### src/rtl/video_timing_gen.sv
// Programmable video timing generator: H/V sync, data enable and a coordinate
// test pattern, with timing parameters shadowed once per frame.
module video_timing_gen #(
    parameter int DW = 10
) (
    input  logic          clk,
    input  logic          reset,
    input  logic          i_en,
    input  logic [5:0]    i_VSW,
    input  logic [5:0]    i_VBP,
    input  logic [5:0]    i_VACT,
    input  logic [5:0]    i_VFP,
    input  logic [5:0]    i_HSW,
    input  logic [5:0]    i_HBP,
    input  logic [5:0]    i_HACT,
    input  logic [5:0]    i_HFP,
    output logic          o_vsync,
    output logic          o_hsync,
    output logic          o_de,
    output logic [DW-1:0] o_r,
    output logic [DW-1:0] o_g,
    output logic [DW-1:0] o_b,
    output logic [8:0]    o_hcnt,
    output logic [8:0]    o_vcnt,
    output logic          o_frame_done,
    output logic          o_cfg_err
);

    typedef enum logic [1:0] {IDLE, RUN, DRAIN} state_t;

    state_t        state_q, state_d;
    logic [8:0]    hCnt_q, hCnt_d, vCnt_q, vCnt_d;
    logic [3:0]    frameCnt_q, frameCnt_d;
    logic [5:0]    hSw_q, hBp_q, hAct_q, hFp_q, vSw_q, vBp_q, vAct_q, vFp_q;
    logic          loadShadow, cfgErr_d, frameDone_d;
    logic          hsync_d, vsync_d, de_d, active;
    logic [DW-1:0] r_d, g_d, b_d;
    logic [8:0]    hcntOut_d, vcntOut_d;
    logic [8:0]    hTot, hWaitTh, hActiveTh, vTot, vWaitTh, vActiveTh;
    logic          cfgValid, lastPixel;
    logic [5:0]    px, ln;

    assign hWaitTh   = 9'(hSw_q) + 9'(hBp_q);
    assign hActiveTh = hWaitTh + 9'(hAct_q);
    assign hTot      = hActiveTh + 9'(hFp_q);
    assign vWaitTh   = 9'(vSw_q) + 9'(vBp_q);
    assign vActiveTh = vWaitTh + 9'(vAct_q);
    assign vTot      = vActiveTh + 9'(vFp_q);

    // A frame cannot start without a sync pulse and at least one active pixel/line.
    assign cfgValid  = (i_HSW != 6'd0) && (i_HACT != 6'd0) && (i_VSW != 6'd0) && (i_VACT != 6'd0);
    assign lastPixel = (hCnt_q == hTot) && (vCnt_q == vTot);

    // State register, counters, shadows and the single output register stage.
    always_ff @(posedge clk) begin
        if (reset) begin
            state_q      <= IDLE;
            hCnt_q       <= 9'd1;
            vCnt_q       <= 9'd1;
            frameCnt_q   <= 4'd0;
            hSw_q        <= '0;
            hBp_q        <= '0;
            hAct_q       <= '0;
            hFp_q        <= '0;
            vSw_q        <= '0;
            vBp_q        <= '0;
            vAct_q       <= '0;
            vFp_q        <= '0;
            o_vsync      <= 1'b0;
            o_hsync      <= 1'b0;
            o_de         <= 1'b0;
            o_r          <= '0;
            o_g          <= '0;
            o_b          <= '0;
            o_hcnt       <= '0;
            o_vcnt       <= '0;
            o_frame_done <= 1'b0;
            o_cfg_err    <= 1'b0;
        end else begin
            state_q      <= state_d;
            hCnt_q       <= hCnt_d;
            vCnt_q       <= vCnt_d;
            frameCnt_q   <= frameCnt_d;
            if (loadShadow) begin
                hSw_q  <= i_HSW;
                hBp_q  <= i_HBP;
                hAct_q <= i_HACT;
                hFp_q  <= i_HFP;
                vSw_q  <= i_VSW;
                vBp_q  <= i_VBP;
                vAct_q <= i_VACT;
                vFp_q  <= i_VFP;
            end
            o_vsync      <= vsync_d;
            o_hsync      <= hsync_d;
            o_de         <= de_d;
            o_r          <= r_d;
            o_g          <= g_d;
            o_b          <= b_d;
            o_hcnt       <= hcntOut_d;
            o_vcnt       <= vcntOut_d;
            o_frame_done <= frameDone_d;
            o_cfg_err    <= cfgErr_d;
        end
    end

    // Next state: DRAIN finishes the current frame but never starts another.
    always_comb begin
        state_d     = state_q;
        hCnt_d      = hCnt_q;
        vCnt_d      = vCnt_q;
        frameCnt_d  = frameCnt_q;
        loadShadow  = 1'b0;
        cfgErr_d    = 1'b0;
        frameDone_d = 1'b0;
        case (state_q)
            IDLE: begin
                hCnt_d = 9'd1;
                vCnt_d = 9'd1;
                if (i_en) begin
                    if (cfgValid) begin
                        loadShadow = 1'b1;
                        state_d    = RUN;
                    end else begin
                        cfgErr_d = 1'b1;
                    end
                end
            end
            RUN, DRAIN: begin
                if (hCnt_q == hTot) begin
                    hCnt_d = 9'd1;
                    if (vCnt_q == vTot) begin
                        vCnt_d      = 9'd1;
                        frameDone_d = 1'b1;
                        frameCnt_d  = frameCnt_q + 4'd1;
                        if (state_q == RUN && i_en) begin
                            if (cfgValid) begin
                                loadShadow = 1'b1;
                            end else begin
                                cfgErr_d = 1'b1;
                                state_d  = IDLE;
                            end
                        end else begin
                            state_d = IDLE;
                        end
                    end else begin
                        vCnt_d = vCnt_q + 9'd1;
                    end
                end else begin
                    hCnt_d = hCnt_q + 9'd1;
                end
                if (state_q == RUN && !i_en && !lastPixel) begin
                    state_d = DRAIN;
                end
            end
            default: state_d = IDLE;
        endcase
    end

    // Output decode from the current counters; registered above for equal latency.
    always_comb begin
        active    = (state_q != IDLE);
        px        = hCnt_q[5:0] - hWaitTh[5:0] - 6'd1;
        ln        = vCnt_q[5:0] - vWaitTh[5:0] - 6'd1;
        hsync_d   = active && (hCnt_q <= 9'(hSw_q));
        vsync_d   = active && (vCnt_q <= 9'(vSw_q));
        de_d      = active && (hCnt_q > hWaitTh) && (hCnt_q <= hActiveTh)
                           && (vCnt_q > vWaitTh) && (vCnt_q <= vActiveTh);
        hcntOut_d = active ? hCnt_q : 9'd0;
        vcntOut_d = active ? vCnt_q : 9'd0;
        r_d       = '0;
        g_d       = '0;
        b_d       = '0;
        if (de_d) begin
            r_d = DW'({px, {DW{1'b0}}} >> 6);
            g_d = DW'({ln, {DW{1'b0}}} >> 6);
            b_d = DW'({frameCnt_q, {DW{1'b0}}} >> 4);
        end
    end

endmodule

### config.mk
export PLATFORM = ihp-sg13g2
export DESIGN_NAME = video_timing_gen
export DESIGN_NICKNAME = d
export VERILOG_FILES = /design/src/rtl/video_timing_gen.sv
export SDC_FILE = /design/constraint.sdc
export NUM_CORES = 1
export LEC_CHECK = 0
export ABC_AREA = 1
export BUFFER_PORTS_ARGS = -buffer_cell sg13g2_buf_2
export CORE_UTILIZATION = 65
export CTS_BUF_LIST = sg13g2_buf_4 sg13g2_buf_8
export DETAILED_ROUTE_END_ITERATION = 8
export PLACE_DENSITY = 0.89
export SYNTH_ARGS = -nofsm -noshare
export SYNTH_HDL_FRONTEND = slang
export SYNTH_SLANG_ARGS = --single-unit
### constraint.sdc
create_clock -name clk -period 3.8 [get_ports clk]
set_input_delay 0.76 -clock clk [delete_from_list [all_inputs] [get_ports clk]]
set_output_delay 0.76 -clock clk [all_outputs]
set_load 0.01 [all_outputs]
==> results of run 1 <==
## power by group
group          switching, W  internal (W)
Sequential        0.0000939       0.00178
Combinational       0.00100      0.000669
Clock              0.000268      0.000327
## placed cells by master, fill, tap and decap left out
master,netlist,final
nand2b_1,27,27
o21ai_1,37,37
xor2_1,16,16
nand3b_1,1,1
inv_2,3,3
nand2_2,75,75
tiehi,1,111
nand2_1,205,205
tielo,1,14
inv_1,156,157
nand2b_2,1,1
and3_1,2,2
a21oi_1,46,46
xnor2_1,44,44
and2_1,5,5
a22oi_1,7,7
a21oi_2,4,4
a221oi_1,6,6
buf_8,4,17
buf_1,49,49
buf_2,6,89
nor2_2,4,4
nand4_1,53,53
nor2_1,103,103
nor4_1,11,11
dfrbpq_1,111,111
nor2b_2,21,21
nand3_1,56,56
nor2b_1,36,36
nor3_1,16,16
## metal layers
metal | vias to the layer above | share of wire | track usage
Metal5 | - | 0.00023 | 0
Metal4 | 2 | 0.040 | 0.000670
Metal3 | 205 | 0.48 | 0.184
Metal2 | 3135 | 0.48 | 0.256
Metal1 | 3873 | - | -
## worst min-delay path: cells and delay by family (launching register included)
family                 cells  cell delay [ps]
flip-flops                 1              180
buffers and inverters      1               50
AND/OR/NAND/NOR            1               40
## Yosys cell counts (all sizes together)
cell      n
a22oi     7
nor3     16
nor2    107
nor2b    57
nand3    56
and2      5
nand4    53
tielo     1
o21ai    37
a21oi    50
inv     159
nand2b   28
tiehi     1
nor4     11
nand3b    1
xor2     16
a221oi    6
nand2   280
dfrbpq  111
buf      65
xnor2    44
and3      2
## flip-flops by register name (all words and copies together) (netlist names), 9 cells and up
register and flops:
hCnt_q 9, o_hcnt 9, o_vcnt 9, vCnt_q 9
## final timing paths
check / from / end / slack [ps] / cells after the start
worst max register to register: vSw_q[0]$_SDFFE_PP0P_ / hFp_q[4]$_SDFFE_PP0P_ / 670 / 28
worst max-delay path: vSw_q[0]$_SDFFE_PP0P_ / hFp_q[4]$_SDFFE_PP0P_ / 670 / 28
worst min register to register: frameCnt_q[0]$_SDFFE_PP0P_ / o_b[6]$_SDFF_PP0_ / 300 / 2
worst min-delay path: frameCnt_q[0]$_SDFFE_PP0P_ / o_b[6]$_SDFF_PP0_ / 300 / 2
## area by class of cell
cell class	instances	area, sq um
clock inverter	1	5.44
clock buffer	17	401
fill	1042	5150
multi-input combinational	776	7230
inverter	159	871
timing repair buffer	138	1160
sequential	111	5440
tie	125	907
## cells by family (layout without fill, tap and decap cells)
family,count (synthesis),count (layout),synth area share
buffers and inverters,224,315,0.109
AND/OR/NAND/NOR,616,616,0.378
flip-flops,111,111,0.382
other,2,125,0.00102
XOR/XNOR,60,60,0.0612
AO/OA/AOI/OAI,100,100,0.0684
## metrics by stage
stage                     setup WS [ps]  instance area (sq um)  instances  hold WS (ps)
after floorplan                    1440                  15100       1236           264
after global placement              855                  15600       1309           276
after detailed placement            748                  15600       1309           279
after CTS                           720                  16000       1327           301
after global routing                295                  16000       1327           317
final                               669                  16000       1327           300
==> flow_metrics.env, run 1 <==
export IMPL_timing_final_crit_share=0.824
export IMPL_yosysWarnings=1
export IMPL_net_count_of_the_finished_layout=1379
export IMPL_slew_limit_headroom=0.867
export IMPL_grt_use_total=0.108
export IMPL_clock_buffer_count_from_cts=17
export IMPL_routabilityCongestion=0.557
export IMPL_clkTransAtPathRegs_ps=40
export IMPL_drv_fanout=1
export IMPL_final_setup_skew_ps=4.51
export IMPL_routedLengthmetal2_mm=12.6
export IMPL_num_antenna_cells=0
export IMPL_flow_area_growth_from_synthesis_pct=12.5
export IMPL_yosys_reg_bits=111
export IMPL_critPathCaptureType="flip-flop"
export IMPL_post_cts_resized_instances=0
export IMPL_i_o_pin_total=104
export IMPL_design_core_area_sq_um=21200
export IMPL_port_buffers=89
export IMPL_min_path_type="reg2reg"
export IMPL_synthCells=1113
export IMPL_cp_top_family="simple AND/OR/NAND/NOR gates"
export IMPL_clock_tree_htree_level_count=4
export IMPL_numClockSinks=111
export IMPL_synth_top_cell_area_share=0.382
export IMPL_vdd_drop_max_v=0.00371
export IMPL_post_drt_via_cell_ratio=5.44
export IMPL_grt_pass1_wl_mm=43.0
export IMPL_wl_per_cell_um=19.8
export IMPL_final_setup_tns_ps=0
export IMPL_tritoncts="done"
export IMPL_grt_overflow_total=0
export IMPL_grt_pass1_vias=7251
export IMPL_num_rows=38
export IMPL_fraction_of_layout_instances_using_a_drive_strength_above_1=0.161
export IMPL_period_minus_slack_ps=3130
export IMPL_ctsRootBufferMaster="buf_8"
export IMPL_report_final_setup_viol=0
export IMPL_finalMaxSlewViolations=0
export IMPL_worstPathMaxFanout=8
export IMPL_drtPass1Iterations=5
export IMPL_initial_core_util=0.672
export IMPL_power_density_nw_per_um2=259
export IMPL_final_antenna_net_count=0
export IMPL_tap_cell_count=0
export IMPL_grt_setup_unrepaired="false"
export IMPL_die_height_um=183
export IMPL_path_common_cell="nand2_2"
export IMPL_synthDominantAreaCellType="dfrbpq_1"
export IMPL_dp_hpwl_mm=21.6
export IMPL_finalHoldViolCount=0
export IMPL_crit_type="reg2reg"
export IMPL_post_cts_repair_setup_buffers=0
export IMPL_drt_total_wl_mm=26.3
export IMPL_route_vias_total=7215
export IMPL_dieWidth_um=183
export IMPL_violations="max-fanout violations"
export IMPL_cp_data_required_time_ps=3920
export IMPL_critical_path_buf_inv_count=5
export IMPL_detail_route_drc_violations=0
export IMPL_postLayoutCoreUtil=0.756
export IMPL_synth_seq_area_share=0.382
export IMPL_finalPower_w=0.00414
export IMPL_power_leakage_nw=396
export IMPL_dr_first_iter_drc_count=433
export IMPL_post_synth_instance_area_sq_um=14200
export IMPL_critical_path_startpoint_type="flip-flop"
export IMPL_maxCapViolCount=0
export IMPL_die_area_sq_um=33500
export IMPL_yosysUniqueCellTypes=32
export IMPL_routed_wl_metal3_mm=12.6
export IMPL_metal4RoutedLength_mm=1.06
export IMPL_grt_max_degree=17
export IMPL_postCtsHoldBufs=0
export IMPL_clockBufferDepth=2
export IMPL_worst_slew_pin_slew_ps=334
export IMPL_run_status="finished, violations left"
export IMPL_critical_path_max_stage_delay_ps=230
export IMPL_fmax_ghz=0.319
export IMPL_ys_top_cells_by_area="dfrbpq_1 (38%), nand2_1 (10%), inv_1 (6.0%)"
export IMPL_antenna_found_initial=0
export IMPL_synth_avg_cell_area_sq_um=12.8
export IMPL_crit_arrival_ps=3250
export IMPL_crit_slowest_cell="dfrbpq_1"
export IMPL_worstSkewPairLatency_ps=230
No activity file was read; power rests on OpenSTA's default activity.
==> run 2: changes to the inputs <==
Settings changed: CORE_UTILIZATION 65 to 61, PLACE_DENSITY 0.89 to 0.84.
Clock period 3.8 ns to 3 ns, I/O delays scaled along.
==> flow_metrics.env, run 2 (synthesis results as in run 1) <==
export IMPL_fraction_of_layout_instances_using_a_drive_strength_above_1=0.167
export IMPL_grt_use_total=0.0997
export IMPL_routabilityCongestion=0.559
export IMPL_die_height_um=188
export IMPL_i_o_pin_total=104
export IMPL_dieWidth_um=188
export IMPL_power_leakage_nw=499
export IMPL_initial_core_util=0.619
export IMPL_vdd_drop_max_v=0.00980
export IMPL_clock_buffer_count_from_cts=17
export IMPL_drt_total_wl_mm=26.2
export IMPL_slew_limit_headroom=0.865
export IMPL_most_frequent_standard_cell_in_the_layout_excluding_fill_and_tap_cells="nand2_1"
export IMPL_dp_hpwl_mm=21.6
export IMPL_grt_max_degree=17
export IMPL_run_status="finished, violations left"
export IMPL_violations="max-fanout violations"
export IMPL_worst_slew_pin_slew_ps=339
export IMPL_drv_fanout=1
export IMPL_final_antenna_net_count=0
export IMPL_maxCapViolCount=0
export IMPL_timing_final_crit_share=0.915
export IMPL_tritoncts="done"
export IMPL_worstSkewPairLatency_ps=230
export IMPL_cp_data_required_time_ps=3100
export IMPL_net_count_of_the_finished_layout=1391
export IMPL_num_rows=40
export IMPL_clockBufferDepth=2
export IMPL_report_final_setup_viol=0
export IMPL_critical_path_startpoint_type="flip-flop"
export IMPL_crit_arrival_ps=2850
export IMPL_grt_use_metal3=0.171
export IMPL_crit_slowest_cell="dfrbpq_1"
export IMPL_power_density_nw_per_um2=327
export IMPL_cp_cell_sequence="inv_2 > nand2_2 > nand2_2 > nand2_1 > nand2_2 > nor2_1 > a21oi_2 > o21ai_1 > xnor2_1 > nor2_2 > nand2b_1 > xnor2_1 > xnor2_1 > nand2_1 > nor2_1 > nand3_1 > nor2_2 > nand2_2 > nand2_2 > nand3_1 > buf_2 > buf_1 > nand2b_1 > nor2b_1"
export IMPL_min_path_type="reg2reg"
export IMPL_port_buffers=89
export IMPL_clkTransAtPathRegs_ps=30
export IMPL_grt_overflow_total=0
export IMPL_finalMaxSlewViolations=0
export IMPL_route_vias_total=7178
export IMPL_dr_first_iter_drc_count=342
export IMPL_numClockSinks=111
export IMPL_final_setup_skew_ps=5.67
export IMPL_worst_hold_slack_ps=286
export IMPL_finalPower_w=0.00527
export IMPL_place_detailed_instances=1314
export IMPL_most_common_layout_cells="nand2_1 (205), inv_1 (157), tiehi (111)"
export IMPL_die_area_sq_um=35300
export IMPL_critical_path_max_stage_delay_ps=240
export IMPL_fmax_ghz=0.364
export IMPL_drtPass1Iterations=5
export IMPL_path_common_cell="nand2_2"
export IMPL_metal4_resource_use_gr=0.00113
export IMPL_ctsRootBufferMaster="buf_8"
export IMPL_grt_pass1_vias=7229
export IMPL_worstPathMaxFanout=8
export IMPL_layoutNonFillerInstCount=1339
export IMPL_flow_area_growth_from_synthesis_pct=13.3
export IMPL_design_core_area_sq_um=23000
export IMPL_grt_pass1_wl_mm=42.5
export IMPL_detail_route_drc_violations=0
export IMPL_tap_cell_count=0
export IMPL_critPathCaptureType="flip-flop"
export IMPL_finalHoldViolCount=0
export IMPL_post_drt_via_cell_ratio=5.36
export IMPL_grt_most_used_layer="Metal2"
export IMPL_globalRoutemetal2Util=0.233
export IMPL_num_antenna_cells=0
export IMPL_wl_per_cell_um=19.6
export IMPL_crit_type="reg2reg"
export IMPL_antenna_found_initial=0
export IMPL_clock_tree_htree_level_count=4
export IMPL_period_minus_slack_ps=2750
export IMPL_postCtsHoldBufs=0
run 2: cell types whose count changed in the layout (fill, tap and decap cells not counted), sizes merged:
cell / previous run / this run
buf: 155 / 167
run 2: final cells by class:
class                   count  area [sq um]
repair buffers            150          1270
clock inverters             1          5.44
inverters                 159           871
flip-flops and latches    111          5440
multi-input cells         776          7230
clock buffers              17           401
tie cells                 125           907
fillers                  1204          6880
run 2: path summary, 6_finish.rpt:
| path | to | cells past startpoint | slack (ps) | from |
|---|---|---|---|---|
| worst max register to register | hBp_q[5]$_SDFFE_PP0P_ | 24 | 250 | hSw_q[1]$_SDFFE_PP0P_ |
| worst min-delay path | o_b[7]$_SDFF_PP0_ | 2 | 290 | frameCnt_q[1]$_SDFFE_PP0P_ |
| worst min register to register | o_b[7]$_SDFF_PP0_ | 2 | 290 | frameCnt_q[1]$_SDFFE_PP0P_ |
| worst max-delay path | hBp_q[5]$_SDFFE_PP0P_ | 24 | 250 | hSw_q[1]$_SDFFE_PP0P_ |
run 2: metal layers:
| layer | share of wire | wire (um) |
|---|---|---|
| Metal3 | 0.48 | 12500 |
| Metal5 | 0.0013 | 33 |
| Metal4 | 0.033 | 852 |
| Metal2 | 0.49 | 12800 |
run 2: worst max-delay path, delay by kind of cell, from the launching register on:
family,cells,cell delay [ps]
buffers and inverters,3,320
AO/OA/AOI/OAI,2,250
AND/OR/NAND/NOR,16,1360
flip-flops,1,240
XOR/XNOR,3,450
run 2: repair_timing:
item                                    in CTS  in global routing
endpoints found under the setup margin       0                 44
setup buffers                                0                  7
gates resized for setup                      0                 11
run 2: power by group:
part | switching (W) | internal [W] | total, W
registers | 0.000119 | 0.00225 | 0.00237
logic | 0.00127 | 0.000870 | 0.00214
clock network | 0.000350 | 0.000415 | 0.000765
run 2: stage by stage:
stage | area (sq um) | TNS, ps | setup WS, ps | util
finish | 16100 | 0 | 254 | 0.701
detailed placement | 15600 | 0 | 175 | 0.680
global placement | 15600 | 0 | 275 | 0.680
global route | 16100 | -17.1 | -8.29 | 0.701
CTS | 16000 | 0 | 166 | 0.698
floorplan | 15100 | 0 | 641 | -
==> run 3: changes to the inputs <==
Settings changed: CTS_CLUSTER_SIZE set to 7.
Clock period 3 ns to 2.6 ns, I/O delays scaled along.
==> flow_metrics.env, run 3 (synthesis results as in run 1) <==
export IMPL_run_status="finished, violations left"
export IMPL_violations="max-fanout violations, negative setup slack"
export IMPL_post_drt_via_cell_ratio=5.31
export IMPL_num_antenna_cells=0
export IMPL_initial_core_util=0.619
export IMPL_dieWidth_um=188
export IMPL_worst_slew_pin_slew_ps=344
export IMPL_i_o_pin_total=104
export IMPL_route_vias_total=7583
export IMPL_grt_pass1_wl_mm=43.5
export IMPL_final_antenna_net_count=0
export IMPL_grt_max_degree=17
export IMPL_worstPathMaxFanout=4
export IMPL_crit_type="reg2reg"
export IMPL_min_delay_worst_endpoint="o_b[7]$_SDFF_PP0_"
export IMPL_finalHoldViolCount=0
export IMPL_postCtsHoldBufs=0
export IMPL_timing_final_crit_share=1.04
export IMPL_tritoncts="done"
export IMPL_critical_path_startpoint_type="flip-flop"
export IMPL_num_rows=40
export IMPL_drt_total_wl_mm=28.3
export IMPL_final_setup_skew_ps=6.19
export IMPL_cp_top_family="buffers and inverters"
export IMPL_register_area_sq_um=5450
export IMPL_report_final_setup_viol=19
export IMPL_tap_cell_count=0
export IMPL_grt_pass1_vias=7413
export IMPL_detail_route_drc_violations=0
export IMPL_critical_path_max_stage_delay_ps=220
export IMPL_net_count_of_the_finished_layout=1480
export IMPL_die_height_um=188
export IMPL_n_fill_cell=1090
export IMPL_finalPower_w=0.00644
export IMPL_numClockSinks=111
export IMPL_power_density_nw_per_um2=377
export IMPL_cp_data_required_time_ps=2710
export IMPL_wl_per_cell_um=19.8
export IMPL_dp_worst_setup_slack_ps=-34.7
export IMPL_grt_overflow_total=0
export IMPL_flow_area_growth_from_synthesis_pct=20.1
export IMPL_slew_limit_headroom=0.863
export IMPL_crit_path_start="vSw_q[0]$_SDFFE_PP0P_"
export IMPL_worstHoldStart="frameCnt_q[1]$_SDFFE_PP0P_"
export IMPL_port_buffers=89
export IMPL_multi_input_area_sq_um=7350
export IMPL_finalMaxSlewViolations=0
export IMPL_most_common_layout_cells="nand2_1 (192), inv_1 (154), buf_1 (123)"
export IMPL_r2r_start="vSw_q[0]$_SDFFE_PP0P_"
export IMPL_setup_reg_to_reg_worst_slack_ps=-120
export IMPL_fmax_ghz=0.368
export IMPL_dr_first_iter_drc_count=353
export IMPL_final_design_area_no_fill_sq_um=17100
export IMPL_path_common_cell="buf_1"
export IMPL_period_minus_slack_ps=2720
export IMPL_critPathCaptureType="flip-flop"
export IMPL_antenna_found_initial=0
export IMPL_die_area_sq_um=35300
export IMPL_placedInstanceArea_sq_um=15900
export IMPL_crit_arrival_ps=2830
export IMPL_most_frequent_standard_cell_in_the_layout_excluding_fill_and_tap_cells="nand2_1"
export IMPL_design_core_area_sq_um=23000
export IMPL_critical_path_reg2reg_endpoint="vSw_q[0]$_SDFFE_PP0P_"
export IMPL_critical_path_buf_inv_count=32
export IMPL_final_critical_path_setup_slack_ps=-116
export IMPL_worstSkewPairLatency_ps=230
export IMPL_drtPass1Iterations=5
export IMPL_fraction_of_layout_instances_using_a_drive_strength_above_1=0.195
export IMPL_clock_tree_htree_level_count=4
export IMPL_worst_hold_path_num_cells=2
export IMPL_drv_fanout=1
export IMPL_dp_hpwl_mm=21.7
export IMPL_power_leakage_nw=464
export IMPL_crit_slowest_cell="dfrbpq_2"
export IMPL_routabilityCongestion=0.558
export IMPL_grt_setup_unrepaired="true"
export IMPL_vdd_drop_max_v=0.00741
export IMPL_clock_buffer_count_from_cts=17
export IMPL_clockBufferDepth=2
export IMPL_clkTransAtPathRegs_ps=30
export IMPL_critical_path_cell_count=34
export IMPL_maxCapViolCount=0
export IMPL_min_path_type="reg2reg"
export IMPL_grt_use_total=0.102
export IMPL_r2r_cells=34
export IMPL_ctsRootBufferMaster="buf_8"
==> run 3: cell count changes in the layout (fill, tap and decap cells not counted), moves of 7 or more <==
cell,change
buf_1,+71
nand2_1,-13
nand2_2,+13
buf_4,+8
dfrbpq_1,-8
dfrbpq_2,+8
buf_8,+7
==> run 3: how the worst max path moves through the flow <==
| stage | endpoint | slack [ps] |
|---|---|---|
| 6_report | vSw_q[0]$_SDFFE_PP0P_ | -120 |
| 2_1_floorplan | hFp_q[3]$_SDFFE_PP0P_ | 240 |
| 5_1_grt | hBp_q[0]$_SDFFE_PP0P_ | -310 |
| 3_3_place_gp | vSw_q[1]$_SDFFE_PP0P_ | 40 |
| 4_1_cts | hAct_q[0]$_SDFFE_PP0P_ | 0.7 |
| 3_5_place_dp | vAct_q[2]$_SDFFE_PP0P_ | -30 |
==> run 3: layer usage <==
metal / GRT usage / wire length [um]
Metal5: 0 / 11
Metal4: 0.00303 / 1200
Metal2: 0.238 / 13900
Metal3: 0.174 / 13100
==> run 3: metrics by stage <==
step	hold WS (ps)	setup TNS (ps)	instances	utilization
finish	290	-243	1428	0.743
CTS	293	0	1357	0.709
floorplan	264	0	1236	-
global route	310	-15260	1428	0.743
detailed placement	284	-285	1335	0.689
global placement	275	0	1335	0.689
==> run 3: final cells by class <==
class	instances	share of cell area
Timing Repair Buffer	239	0.123
Clock inverter	1	0.000318
Multi-Input combinational cell	776	0.430
Tie cell	125	0.0531
Clock buffer	17	0.0235
Sequential cell	111	0.319
Inverter	159	0.0515
==> run 3: power breakdown <==
group	internal, W	switching, W
clock	0.000478	0.000410
combinational	0.00122	0.00159
sequential	0.00261	0.000140
==> run 3: what timing repair did <==
item | 4_1_cts | 5_1_grt
hold endpoints to repair | 0 | 0
setup buffers | 4 | 74
pin swaps | 6 | 42
resized for setup | 6 | 62
endpoints found under the setup margin | 29 | 87
==> run 3: worst register-to-register path, delay by kind of cell, from the launching register on <==
family / cells / stage delay [ps]
simple gates: 2 / 160
flops: 1 / 220
buf+inv: 32 / 2220
